**src/rtl/mul_seq_ctrl.sv**
```systemverilog
// mul_seq_ctrl: shared two-requester 4x4 unsigned multiplier that handles the
// multiplier operand as two radix-4 digits, one per cycle, and returns the
// product, the circular 4-bit result and Z/N/C/V on a tagged valid/ready port.
module mul_seq_ctrl #(
    parameter bit EARLY_EXIT = 1'b1
) (
    input  logic       clk,
    input  logic       rst,
    input  logic       req0_valid,
    output logic       req0_ready,
    input  logic [3:0] req0_a,
    input  logic [3:0] req0_b,
    input  logic       req1_valid,
    output logic       req1_ready,
    input  logic [3:0] req1_a,
    input  logic [3:0] req1_b,
    output logic       res_valid,
    input  logic       res_ready,
    output logic       res_id,
    output logic [7:0] res_p,
    output logic [3:0] res_y,
    output logic       res_z,
    output logic       res_n,
    output logic       res_c,
    output logic       res_v,
    output logic       busy
);

    localparam int unsigned OP_W = 4;
    localparam int unsigned PP_W = 6;
    localparam int unsigned P_W  = 8;

    typedef enum logic [1:0] {
        S_IDLE  = 2'd0,
        S_STEP0 = 2'd1,
        S_STEP1 = 2'd2,
        S_DONE  = 2'd3
    } state_t;

    state_t            r_state;
    logic [OP_W-1:0]   r_a;
    logic [OP_W-1:0]   r_b;
    logic              r_id;
    logic              r_last_grant;
    logic [P_W-1:0]    r_acc;

    logic              r_res_valid;
    logic              r_res_id;
    logic [P_W-1:0]    r_res_p;
    logic              r_res_z;
    logic              r_res_n;
    logic              r_res_c;
    logic              r_res_v;

    logic              w_grant0;
    logic              w_grant1;
    logic [PP_W-1:0]   w_pp0;
    logic [PP_W-1:0]   w_pp1;
    logic [P_W-1:0]    w_sum1;
    logic              w_early;
    logic [P_W-1:0]    w_fin_p;
    logic [OP_W-1:0]   w_fin_y;

    // One radix-4 digit times the multiplicand, built from b, b<<1 and b+(b<<1)
    function automatic logic [PP_W-1:0] digit_mul(input logic [1:0] d, input logic [OP_W-1:0] b);
        logic [PP_W-1:0] b1;
        logic [PP_W-1:0] b2;
        b1 = {2'b00, b};
        b2 = {1'b0, b, 1'b0};
        case (d)
            2'd0:    digit_mul = '0;
            2'd1:    digit_mul = b1;
            2'd2:    digit_mul = b2;
            default: digit_mul = b1 + b2;
        endcase
    endfunction

    // Round-robin grant: a lone requester wins, a tie goes to the one not served last
    assign w_grant0 = req0_valid & (~req1_valid | r_last_grant);
    assign w_grant1 = req1_valid & (~req0_valid | ~r_last_grant);

    assign req0_ready = (r_state == S_IDLE) & w_grant0;
    assign req1_ready = (r_state == S_IDLE) & w_grant1;

    // Digit datapath and the value that lands in the result registers
    assign w_pp0   = digit_mul(r_a[1:0], r_b);
    assign w_pp1   = digit_mul(r_a[3:2], r_b);
    assign w_sum1  = r_acc + {w_pp1, 2'b00};
    assign w_early = EARLY_EXIT && (r_a[3:2] == 2'b00);
    assign w_fin_p = (r_state == S_STEP1) ? w_sum1 : P_W'({2'b00, w_pp0});
    assign w_fin_y = w_fin_p[OP_W-1:0];

    // Sequencer: accept, two digit steps (second one optional), hold result until taken
    always_ff @(posedge clk) begin
        if (rst) begin
            r_state      <= S_IDLE;
            r_a          <= '0;
            r_b          <= '0;
            r_id         <= 1'b0;
            r_last_grant <= 1'b1;
            r_acc        <= '0;
            r_res_valid  <= 1'b0;
            r_res_id     <= 1'b0;
            r_res_p      <= '0;
            r_res_z      <= 1'b0;
            r_res_n      <= 1'b0;
            r_res_c      <= 1'b0;
            r_res_v      <= 1'b0;
        end else begin
            case (r_state)
                S_IDLE: begin
                    if (w_grant0 || w_grant1) begin
                        r_a          <= w_grant0 ? req0_a : req1_a;
                        r_b          <= w_grant0 ? req0_b : req1_b;
                        r_id         <= w_grant1;
                        r_last_grant <= w_grant1;
                        r_acc        <= '0;
                        r_state      <= S_STEP0;
                    end
                end
                S_STEP0, S_STEP1: begin
                    r_acc <= w_fin_p;
                    if (r_state == S_STEP0 && !w_early) begin
                        r_state <= S_STEP1;
                    end else begin
                        r_state     <= S_DONE;
                        r_res_valid <= 1'b1;
                        r_res_id    <= r_id;
                        r_res_p     <= w_fin_p;
                        r_res_z     <= (w_fin_y == '0);
                        r_res_n     <= w_fin_y[OP_W-1];
                        r_res_c     <= |w_fin_p[P_W-1:OP_W];
                        r_res_v     <= (r_a != '0) && (r_b[OP_W-1] != w_fin_y[OP_W-1]);
                    end
                end
                S_DONE: begin
                    if (res_ready) begin
                        r_res_valid <= 1'b0;
                        r_state     <= S_IDLE;
                    end
                end
                default: r_state <= S_IDLE;
            endcase
        end
    end

    assign res_valid = r_res_valid;
    assign res_id    = r_res_id;
    assign res_p     = r_res_p;
    assign res_y     = r_res_p[OP_W-1:0];
    assign res_z     = r_res_z;
    assign res_n     = r_res_n;
    assign res_c     = r_res_c;
    assign res_v     = r_res_v;
    assign busy      = (r_state != S_IDLE);

endmodule

```
**config.mk**
```make
export PLATFORM = ihp-sg13g2
export DESIGN_NAME = mul_seq_ctrl
export DESIGN_NICKNAME = d
export VERILOG_FILES = /design/src/rtl/mul_seq_ctrl.sv
export SDC_FILE = /design/constraint.sdc
export NUM_CORES = 1
export LEC_CHECK = 0
export ABC_CLOCK_PERIOD_IN_PS = 1960
export CAP_MARGIN = 20
export CORE_MARGIN = 35
export CORE_UTILIZATION = 35
export DETAILED_ROUTE_END_ITERATION = 10
export DONT_BUFFER_PORTS = 1
export GPL_ROUTABILITY_DRIVEN = 1
export HOLD_SLACK_MARGIN = 0.1
export PLACE_DENSITY = 0.51
export SLEW_MARGIN = 20
export SYNTH_ARGS = -nofsm -noshare
export SYNTH_HDL_FRONTEND = slang
export SYNTH_SLANG_ARGS = --single-unit
```
**constraint.sdc**
```tcl
create_clock -name clk -period 1.96 [get_ports clk]
set_input_delay 0.392 -clock clk [delete_from_list [all_inputs] [get_ports clk]]
set_output_delay 0.392 -clock clk [all_outputs]
set_load 0.05 [all_outputs]
```
==> results summary, run 1 <==
Of the total synthesized cell area, the portion taken by XOR and XNOR cells is 0.0365. The floorplan core area is 0.0108 mm². In this run the clock root is driven by a buf_4. The post-route antenna net violation count is 0. The number of nets in the final layout came out at 352. Power spread over the standard cell area amounts to 386 mW/mm². The maximum number of pins on one net before global-route repair came out at 29.

The repair_antennas step left the layout with diodes totalling 0. The compound-gate portion of the synthesized area is 0.173. The total of max-cap violations is 0. The terminating pin of the worst hold path is r_a[3]. The total power of the final layout came out at 1.68 mW. The clock latency at the later pin of the worst-skew pair is 0.23 ns. The endpoint of the worst register-to-register path is res_c.

Using the TritonRoute via totals, the vias-per-cell ratio works out to 5.87. The endpoint type of the worst setup path is a flop. The critical path is of the reg2reg type. The DRC marker count from the first detailed-route iteration came out at 85. Dividing the final minimum period by the clock period gives 0.901. The worst path buffer plus inverter count is 1. In this run, post-CTS hold repair placed 0 buffers.

Adding up every negative setup slack in the final design gives 0 ns. At the pin with the least slew margin, the transition time is 0.639 ns. The flip-flop and latch count after synthesis is 33.

The share of the yosys chip area belonging to registers came out at 0.407. The first detailed-routing pass ran for 4 iterations. The number of antenna violations at the first check in global routing was 0.

The register-to-register setup slack came out at 0.19 ns. The post-cts sizing count is 0. The synthesized area per cell is 13.9 µm².

The depth of the worst register-to-register path is 10. The number of endpoints failing setup at the final stage came out at 0. Traced cell by cell, the critical path runs through buf_1 -> nand2_1 -> o21ai_1 -> a22oi_1 -> a22oi_1 -> a22oi_1 -> xnor2_1 -> and2_1 -> nor4_2 -> a21oi_1. The smallest hold slack came out at 0.216 ns. The relative area change from synthesis to final layout came out at 9.40%.

The CTS tree is built. The vertical extent of the die is 177 µm. The critical path runs through a total of 10 cells. The arrival time of data at the critical path endpoint came out at 1.88 ns.

Summed over all nets, the half-perimeter wirelength after detailed placement is 6760 µm. The max-slew violation count came out at 0. The routed design could run at a clock period as short as 1.77 ns.

The starting density of the core came out at 0.367. The count of port buffers added during placement is 0. The CTS H-tree depth is 3. In this design, the critical path's most frequently occurring cell is a22oi_1. The wire length of the first global-routing pass is 13400 µm.

The worst hold path startpoint is rst. The maximum fanout count along the critical path is 7. The die covers 0.0312 mm². The worst hold path cell count came out at 1. The number of buffers added by the clock tree synthesis step is 9.

The number of max-fanout violations in the final report came out at 0. The maximum vdd ir drop is 7.38 mV. The remaining global-route overflow came out at 0. The worst setup path is launched from a flop.

The post-route clock skew is 0.00637 ns. The row count came out at 27. The routed via count came out at 1973. The detailed-route DRC error count is 0.

The die outline width is 177 µm. The startpoint identified for the worst register-to-register timing path is r_b[1]. The worst slew slack as a fraction of its limit is 0.745.

Among cell families on the critical path, the largest total delay comes from compound AO/OA/AOI/OAI gates. The number of well taps came out at 0. Synthesis produced 287 cells. The number of buffers on the longest clock path is 2. The cell type of the slowest stage on the worst timing path is dfrbpq_1. The classification of the worst-slack hold path is in2reg.

The detail-routed net length per standard cell came out at 25.4 µm. Based on the critical path, the design can be clocked at up to 0.566 GHz. In this design, the stage delay of the slowest critical-path cell is 0.23 ns. Across every metal layer, demand over resource in global routing totals 0.0381. The required arrival time at the worst endpoint is 2.07 ns.

The netlist uses 31 different library cells. CTS saw 33 sinks. The static leakage power came out at 411 nW. The fraction of final layout cells with drive strength greater than 1 came out at 0.0446. The via count of the first global-routing pass was 2026.

The run finished with clean final reports. The synthesized netlist occupies a cell area of 0.00398 mm². The number of endpoints with negative hold slack in the final report came out at 0.

The area fraction in and, or, nand and nor cells after synthesis is 0.273. The total setup buffers inserted after CTS came out at 0. 42 I/O pins were placed. The proportion of synthesized area in mux cells came out at 0.0411. Tracing the worst setup path back leads to its startpoint at r_b[1].

The count of yosys warnings during synthesis came out at 1. Setup repair after global routing left no endpoint under its margin. The CTS clock-pin slew for the worst setup and hold paths is 0.05 ns. The routed wire length is 8530 µm. Routability-driven placement finished with a final weighted congestion of 0.495.

After synthesis, the largest family of logic cells by area is simple AND/OR/NAND/NOR gates.
[cells in the final DEF, fill, tap and decap left out, drive strengths merged, types with 6 or more instances in the layout]
master	n
xnor2	6
a21oi	25
inv	24
or2	6
o21ai	22
buf	29
tiehi	33
nand3	7
mux2	9
nor3	8
nor2	36
nand2	43
nand2b	9
dfrbpq	33
a22oi	12
[cell families after synthesis]
group / Yosys count
and+or+nand+nor: 130
AOI/OAI and AO/OA: 68
buffers and inverters: 36
DFF: 33
xor gates and xnor gates: 10
muxes: 9
other: 1
[worst register-to-register path, delay by kind of cell (launching register included)]
kind                   cells  stage delay [ns]
AND/OR/NAND/NOR            3             0.38
flip-flops                 1             0.23
AO/OA/AOI/OAI              5             0.73
buffers and inverters      1             0.16
XOR/XNOR                   1             0.16
[power breakdown]
group / internal [mW] / switching, mW
clock network: 0.179 / 0.174
registers: 0.981 / 0.0921
logic: 0.0908 / 0.164
[how the worst max path moves through the flow]
stage / end / slack [ns]
2_1_floorplan: r_a[0] / 0.47
3_3_place_gp: res_c / 0.29
3_5_place_dp: res_c / 0.22
4_1_cts: res_c / 0.21
5_1_grt: res_c / 0.03
6_report: res_c / 0.19
[stage by stage]
step	cell area [µm²]	setup slack, ns	utilization	instances
2_1_floorplan	4210	0.468	-	319
3_3_place_gp	4180	0.288	0.386	320
3_5_place_dp	4180	0.215	0.386	320
4_1_cts	4350	0.210	0.402	336
5_1_grt	4350	0.0311	0.402	336
6_report	4350	0.194	0.402	336
[layer usage]
layer | track usage | vias to the layer above | wire length (µm)
Metal1 | - | 1056 | -
Metal2 | 0.0982 | 900 | 4920
Metal3 | 0.0585 | 17 | 3540
Metal4 | 0 | 0 | 71
Metal5 | 0 | - | 0
[sequential cells by signal, summed over array words and instances (netlist names)]
name          flops
r_a               4
r_acc             8
r_b               4
r_id              1
r_last_grant      1
r_state           2
res_c             1
res_id            1
res_p             8
res_v             1
res_valid         1
res_z             1
[layout make-up]
cell class / instances / area [µm²]
Sequential cell: 33 / 1620
Timing Repair Buffer: 20 / 147
Clock buffer: 9 / 131
Clock inverter: 7 / 38.1
Tie cell: 33 / 240
Multi-Input combinational cell: 217 / 2080
Inverter: 17 / 92.5
Fill cell: 723 / 6480
[cell usage after synthesis]
library cell	instances	area, µm²
buf_4	2	29.0
and3_1	3	38.1
nor2_1	36	261
nand2b_1	8	72.6
nand2_2	1	10.9
a21o_1	5	63.5
or3_1	2	25.4
inv_1	17	92.5
buf_8	1	23.6
tiehi	1	7.26
nand4_1	5	54.4
and2_1	5	45.4
nor2b_1	4	36.3
mux2_1	9	163
or2_1	6	54.4
o21ai_1	22	200
xor2_1	4	58.1
buf_2	3	27.2
nand3_1	7	63.5
dfrbpq_1	33	1620
nor3_1	8	72.6
a21oi_2	2	29.0
a22oi_1	12	130
nand2_1	42	305
nand2b_2	1	14.5
nor4_2	1	21.8
a221oi_1	4	58.1
nor4_1	1	10.9
buf_1	13	94.3
xnor2_1	6	87.1
a21oi_1	23	209
(Power assumes the default switching activity.)
==> inputs of run 2 (changes only) <==
--- a/config.mk
+++ b/config.mk
@@ -7,13 +7,12 @@
 export LEC_CHECK = 0
 export ABC_CLOCK_PERIOD_IN_PS = 1960
 export CAP_MARGIN = 20
-export CORE_MARGIN = 35
-export CORE_UTILIZATION = 35
+export CORE_UTILIZATION = 45
 export DETAILED_ROUTE_END_ITERATION = 10
 export DONT_BUFFER_PORTS = 1
 export GPL_ROUTABILITY_DRIVEN = 1
 export HOLD_SLACK_MARGIN = 0.1
-export PLACE_DENSITY = 0.51
+export PLACE_DENSITY = 0.62
 export SLEW_MARGIN = 20
 export SYNTH_ARGS = -nofsm -noshare
 export SYNTH_HDL_FRONTEND = slang
==> constraint.sdc (replaced) <==
create_clock -name clk -period 1.96 [get_ports clk]
set_input_delay 0.392 -clock clk [delete_from_list [all_inputs] [get_ports clk]]
set_output_delay 0.392 -clock clk [all_outputs]
set_load 0.01 [all_outputs]
==> run 2 against run 1 <==
  * Worst hold slack worse by 0.0038 ns
  * Wire length decreased by 12%
  * Setup slack improved by 0.0079 ns
  * Register-to-register slack is essentially flat
  * Sequential power down 5%
  * Combinational power down 7%
  * Sequential cell count unchanged
  * Clock power grew 1%
  * Largest cell class unchanged
  * Largest power group unchanged
==> results summary, run 2 (synthesized netlist as in run 1, its figures left out) <==
The run finished with clean final reports. The detail-routed net length per standard cell came out at 22.6 µm (-11%). The starting density of the core came to 0.468 (+0.101). The total negative slack for setup checks came out at 0 ns (unchanged).

For this design, the slowest cell found on the critical path is a22oi_1. The DRC marker count from the first detailed-route iteration is 131 (+54%). Among the stages of the critical path, the cell type that occurs most often is a21oi_1.

The floorplan core area is 0.00849 mm² (-22%). The transition time at the pin with the least slew margin is 0.431 ns (-0.208 ns). The final RePlAce weighted congestion is 0.484 (-2.3%).

The final design utilization is 0.508 (+0.106). The required arrival time at the worst endpoint is 2.07 ns (about the same). The post-cts sizing count came out at 0 (unchanged). The largest incremental delay on the critical path is 0.25 ns (+0.02 ns). The total setup buffers inserted after CTS came to 0 (unchanged). The first-pass iteration count of the detailed router came to 4 (unchanged). The number of antenna violations at the first check in global routing came to 0 (unchanged). The post-route antenna net violation count is 0 (unchanged). The hold buffer count at CTS came out at 0 (unchanged). The number of well taps came out at 0 (unchanged).

The maximum fanout count along the critical path is 8 (+1). Clock tree synthesis selected as its root buffer the cell buf_4. The detailed-route DRC error count is 0 (unchanged). The via count of the first global-routing pass is 2024 (-0.099%). The library cell used most frequently in the layout, excluding fill and tap cells, is nand2_1.

The die outline width came out at 129 µm (-27%). The wire length of the first global-routing pass is 12400 µm (-7.6%). The max-slew violation count is 0 (unchanged). The remaining global-route overflow is 0 (unchanged). The clock latency at the later pin of the worst-skew pair came out at 0.23 ns (about the same).

The row count came out at 24 (-11%). The total global-route track usage came out at 0.0679 (+0.0298). The maximum vdd ir drop was 2.67 mV (-64%). The post-layout worst setup margin is 0.202 ns (+0.00790 ns). The CTS H-tree depth came out at 3 (unchanged).

The routed wire length came out at 7480 µm (-12%). The worst setup slack before clock tree synthesis is 0.243 ns (+0.0276 ns). In the layout the commonest cells are nand2_1 (42), nor2_1 (36), dfrbpq_1 (33), tiehi (33), inv_1 (24). The critical path goes through buf_2 -> buf_1 -> nand2b_1 -> a21oi_1 -> nor3_1 -> a221oi_1 -> a22oi_1 -> or2_1 -> nand4_1 -> a21oi_2 -> a21oi_1. The number of buffers added by the clock tree synthesis step is 9 (unchanged). The final critical-path required period is 1.76 ns (-0.00790 ns). The total inserted antenna cells came out at 0 (unchanged). Setup repair after global routing left no endpoint under its margin. The number of buffers on the longest clock path is 2 (unchanged). The maximum number of pins on one net before global-route repair is 29 (unchanged). The kind of critical path is reg2reg. The HPWL reported at the end of detailed placement is 5730 µm (-15%).

The classification of the worst-slack hold path is in2reg. The number of nets in the final layout is 347 (-1.4%). The final period utilization came out at 0.897 (-0.00403). The power density relative to cell area came out at 375 mW/mm² (-2.9%). The worst setup path is launched from a flop. The clock sink count is 33 (unchanged). The relative area change from synthesis to final layout came out at 8.53%. The number of max-fanout violations in the final report is 0 (unchanged). The achievable frequency is 0.569 GHz (+0.45%).

The number of endpoints failing setup at the final stage is 0 (unchanged). STA classifies the critical path endpoint as a flop. The full die area is 0.0166 mm² (-47%). The routed via count is 1988 (+0.76%). The worst slew slack as a fraction of its limit is 0.828 (+0.0829). The fraction of final layout cells with drive strength greater than 1 is 0.0483 (+0.00370). The number of endpoints with negative hold slack in the final report is 0 (unchanged). The count of port buffers added during placement came out at 0 (unchanged). The smallest hold slack is 0.212 ns (-0.00380 ns). The vertical extent of the die was 129 µm (-27%). The CTS clock-pin slew for the worst setup and hold paths is 0.05 ns (about the same). The static leakage power is 268 nW (-35%). The post-route clock skew was 0.00788 ns (+0.00152 ns).

The number of placed I/O pins came out at 42 (unchanged). The number of vias per cell came out at 6.01 (+2.3%). The total of max-cap violations came out at 0 (unchanged). The arrival time of data at the critical path endpoint is 1.87 ns (about the same). TritonCTS built the clock tree.
## run 2: cell count changes in the layout (fill, tap and decap cells not counted), sizes merged
cell  change
buf       -5
## run 2: final cells by class
class	count	area [µm²]
Multi-Input combinational cell	217	2080
Clock inverter	7	38.1
Timing Repair Buffer	15	112
Clock buffer	9	131
Fill cell	534	4180
Tie cell	33	240
Inverter	17	92.5
Sequential cell	33	1620
## run 2: final timing paths
kind / endpoint / slack (ns) / startpoint / cells past startpoint
worst max-delay path: res_c / 0.20 / r_b[1] / 11
worst min-delay path: r_b[1] / 0.21 / rst / 1
worst max register to register: res_c / 0.20 / r_b[1] / 11
worst min register to register: r_acc[1] / 0.31 / r_acc[1] / 2
## run 2: worst max-delay path: cells and delay by family, from the launching register on
| kind | cells | cell delay (ns) |
|---|---|---|
| AO/OA/AOI/OAI | 5 | 0.63 |
| buffers and inverters | 2 | 0.27 |
| flip-flops | 1 | 0.19 |
| AND/OR/NAND/NOR | 4 | 0.55 |
## run 2: stage by stage
stage	cell area [µm²]	total power, mW	cells
2_1_floorplan	4210	1.22	319
3_3_place_gp	4150	1.27	315
3_5_place_dp	4150	1.27	315
4_1_cts	4310	1.63	331
5_1_grt	4310	1.71	331
6_report	4310	1.62	331
## run 2: routing by layer
layer	wire [µm]	GRT usage	part of all wire	vias up
Metal1	-	-	-	1043
Metal2	3960	0.174	0.53	903
Metal3	3310	0.106	0.44	42
Metal4	208	0.000287	0.028	0
Metal5	0	0	0	-
## run 2: power by group
| group | switching (mW) | total (mW) | internal [mW] |
|---|---|---|---|
| logic | 0.150 | 0.238 | 0.0880 |
| registers | 0.0442 | 1.02 | 0.980 |
| clock network | 0.178 | 0.357 | 0.179 |
==> inputs of run 3 (changes only) <==
==> constraint.sdc (replaced) <==
create_clock -name clk -period 1.96 [get_ports clk]
set_input_delay 0.098 -clock clk [delete_from_list [all_inputs] [get_ports clk]]
set_output_delay 0.098 -clock clk [all_outputs]
set_load 0.01 [all_outputs]
==> run 3 against run 2 <==
  * Clock power about the same
  * Via count increased by 4.5%
  * Non-clock buffer count increased by 17
  * Sequential cell count unchanged
  * Utilization increased by 2.7 points
  * Clock skew increased by 0.00066 ns
  * Sequential power about the same
  * Sequential share of layout area decreased by 1.9 points
  * Critical endpoint is now r_acc[7]
  * Largest power group unchanged
==> results summary, run 3 (synthesized netlist as in run 1, its figures left out) <==
The wire length on Metal4 came out at 257 µm (+24%). The total of max-cap violations is 0 (unchanged). The first-pass iteration count of the detailed router was 4 (unchanged). The HPWL reported at the end of detailed placement is 5730 µm (unchanged).

The total inserted antenna cells came to 0 (unchanged). The number of well taps was 0 (unchanged). The total negative slack for setup checks is 0 ns (unchanged).

The detailed-routing wirelength on Metal2 is 4320 µm (+9.2%). The number of nets in the final layout came to 364 (+4.9%). The maximum number of pins on one net before global-route repair is 29 (unchanged). The required arrival time at the worst endpoint came out at 2.07 ns (about the same). The wire length of the first global-routing pass came out at 12700 µm (+3.0%). The hold buffer count at CTS is 10 (+10). The detailed-route DRC error count is 0 (unchanged). The row count came out at 24 (unchanged). The post-route non-filler standard cell count is 348 (+5.1%). The post-route clock skew came out at 0.00855 ns (+0.000665 ns).

The number of vias per cell was 5.97 (-0.63%). The final critical-path required period was 1.78 ns (+0.0204 ns). The DRC marker count from the first detailed-route iteration came out at 146 (+11%). The fraction of final layout cells with drive strength greater than 1 came out at 0.0460 (-0.00236). Setup repair after global routing left no endpoint under its margin.

TritonCTS built the clock tree. The remaining global-route overflow is 0 (unchanged). The clock latency at the later pin of the worst-skew pair is 0.23 ns (about the same).

The root buffer selected by CTS is buf_4. The total area of multi-input combinational cells came to 0.00208 mm² (unchanged). The number of instances in the placed design is 315 (unchanged). The number of buffers on the longest clock path came out at 2 (unchanged).

The total setup buffers inserted after CTS is 0 (unchanged). The final RePlAce weighted congestion came to 0.484 (unchanged). The worst slew slack as a fraction of its limit came to 0.825 (-0.00360). The die outline width is 129 µm (unchanged). The floorplan core area came out at 0.00849 mm² (unchanged).

The post-cts sizing count was 0 (unchanged). The run finished with clean final reports. The total Metal3 wirelength after detailed routing is 3460 µm (+4.3%). The number of placed I/O pins came out at 42 (unchanged). The max-slew violation count is 0 (unchanged). The number of buffers added by the clock tree synthesis step was 9 (unchanged).

Leaving out fill and tap cells, the most frequent cells in the layout are nand2_1 (42), nor2_1 (36), dfrbpq_1 (33), tiehi (33), inv_1 (24). The relative area change from synthesis to final layout came out at 14.4%. The count of port buffers added during placement was 0 (unchanged).

The static leakage power was 258 nW (-3.8%). The arrival time of data at the critical path endpoint came out at 1.88 ns (about the same). The vertical extent of the die is 129 µm (unchanged).

The kind of critical path is reg2reg. The classification of the worst-slack hold path is in2reg. The number of endpoints with negative hold slack in the final report came out at 0 (unchanged). The via count of the first global-routing pass is 2047 (+1.1%). The power density relative to cell area came out at 363 mW/mm² (-3.2%). The number of antenna violations at the first check in global routing came out at 0 (unchanged). The starting density of the core was 0.468 (unchanged). The CTS H-tree depth is 3 (unchanged). The transition time at the pin with the least slew margin came to 0.440 ns (+0.00903 ns).

The area used by sequential logic in the layout was 0.00162 mm² (unchanged). The final period utilization was 0.907 (+0.0104). The routed wire length is 8040 µm (+7.4%). The full die area is 0.0166 mm² (unchanged). The worst setup path is captured at a flop. The maximum fanout count along the critical path came out at 8 (unchanged).

The detail-routed net length per standard cell is 23.1 µm (+2.1%). The CTS clock-pin slew for the worst setup and hold paths came out at 0.05 ns (about the same). Leaving out fill and tap cells, the most frequent cell in the layout is nand2_1. The layout filler cell count is 522 (-2.2%). The element type at the critical path start is a flop. The number of max-fanout violations in the final report came out at 0 (unchanged). The achievable frequency is 0.562 GHz (-1.1%). The number of endpoints failing setup at the final stage came out at 0 (unchanged). The maximum vdd ir drop is 3.68 mV (+38%). The clock sink count came out at 33 (unchanged).

The total power of the final layout came out at 1.65 mW (+2.0%). The total global-route track usage came out at 0.0703 (+0.00238). The post-route antenna net violation count was 0 (unchanged). The routed via count is 2077 (+4.5%).
run 3: cell types whose count changed in the layout (fill, tap and decap cells not counted), sizes merged:
| cell | previous run | this run |
|---|---|---|
| buf | 24 | 29 |
| dlygate4sd3 | 0 | 12 |
run 3: cell type report:
type	instances	area share
multi-input combinational	217	0.459
clock inverter	7	0.00838
tie	33	0.0527
inverter	17	0.0204
sequential	33	0.356
clock buffer	9	0.0287
timing repair buffer	32	0.0758
run 3: path summary, 6_finish.rpt:
path,endpoint,start,depth (start not counted),slack (ns)
setup / recovery,r_acc[7],r_b[1],11,0.18
hold / removal,r_b[0],req1_b[0],3,0.11
setup reg to reg,r_acc[7],r_b[1],11,0.18
hold reg to reg,r_acc[1],r_acc[1],2,0.31
run 3: metrics by stage:
stage / setup WS, ns / cell area, µm² / hold WS, ns / util
2_1_floorplan: 0.583 / 4210 / 0.249 / -
3_3_place_gp: 0.284 / 4150 / 0.164 / 0.488
3_5_place_dp: 0.243 / 4150 / 0.165 / 0.488
4_1_cts: 0.187 / 4480 / 0.102 / 0.527
5_1_grt: 0.00200 / 4550 / 0.106 / 0.535
6_report: 0.181 / 4550 / 0.115 / 0.535
run 3: per-layer routing:
layer   track usage  vias to the layer above  share of wire
Metal5            0                        -              0
Metal3        0.107                       56           0.43
Metal1            -                     1080              -
Metal2        0.182                      941           0.54
Metal4     0.000287                        0          0.032
run 3: critical path, cell delays in order (launching register included):
cell and delay [ns]:
dfrbpq_1 0.19, buf_2 0.12, buf_1 0.15, nand2b_1 0.13, a21oi_1 0.08, nor3_1 0.13, a221oi_1 0.11, a22oi_1 0.26
or2_1 0.15, nand4_1 0.14, a21oi_2 0.11, a21oi_1 0.07
run 3: power breakdown:
part,internal [mW],switching (mW)
sequential,0.980,0.0444
combinational,0.107,0.161
clock,0.179,0.180
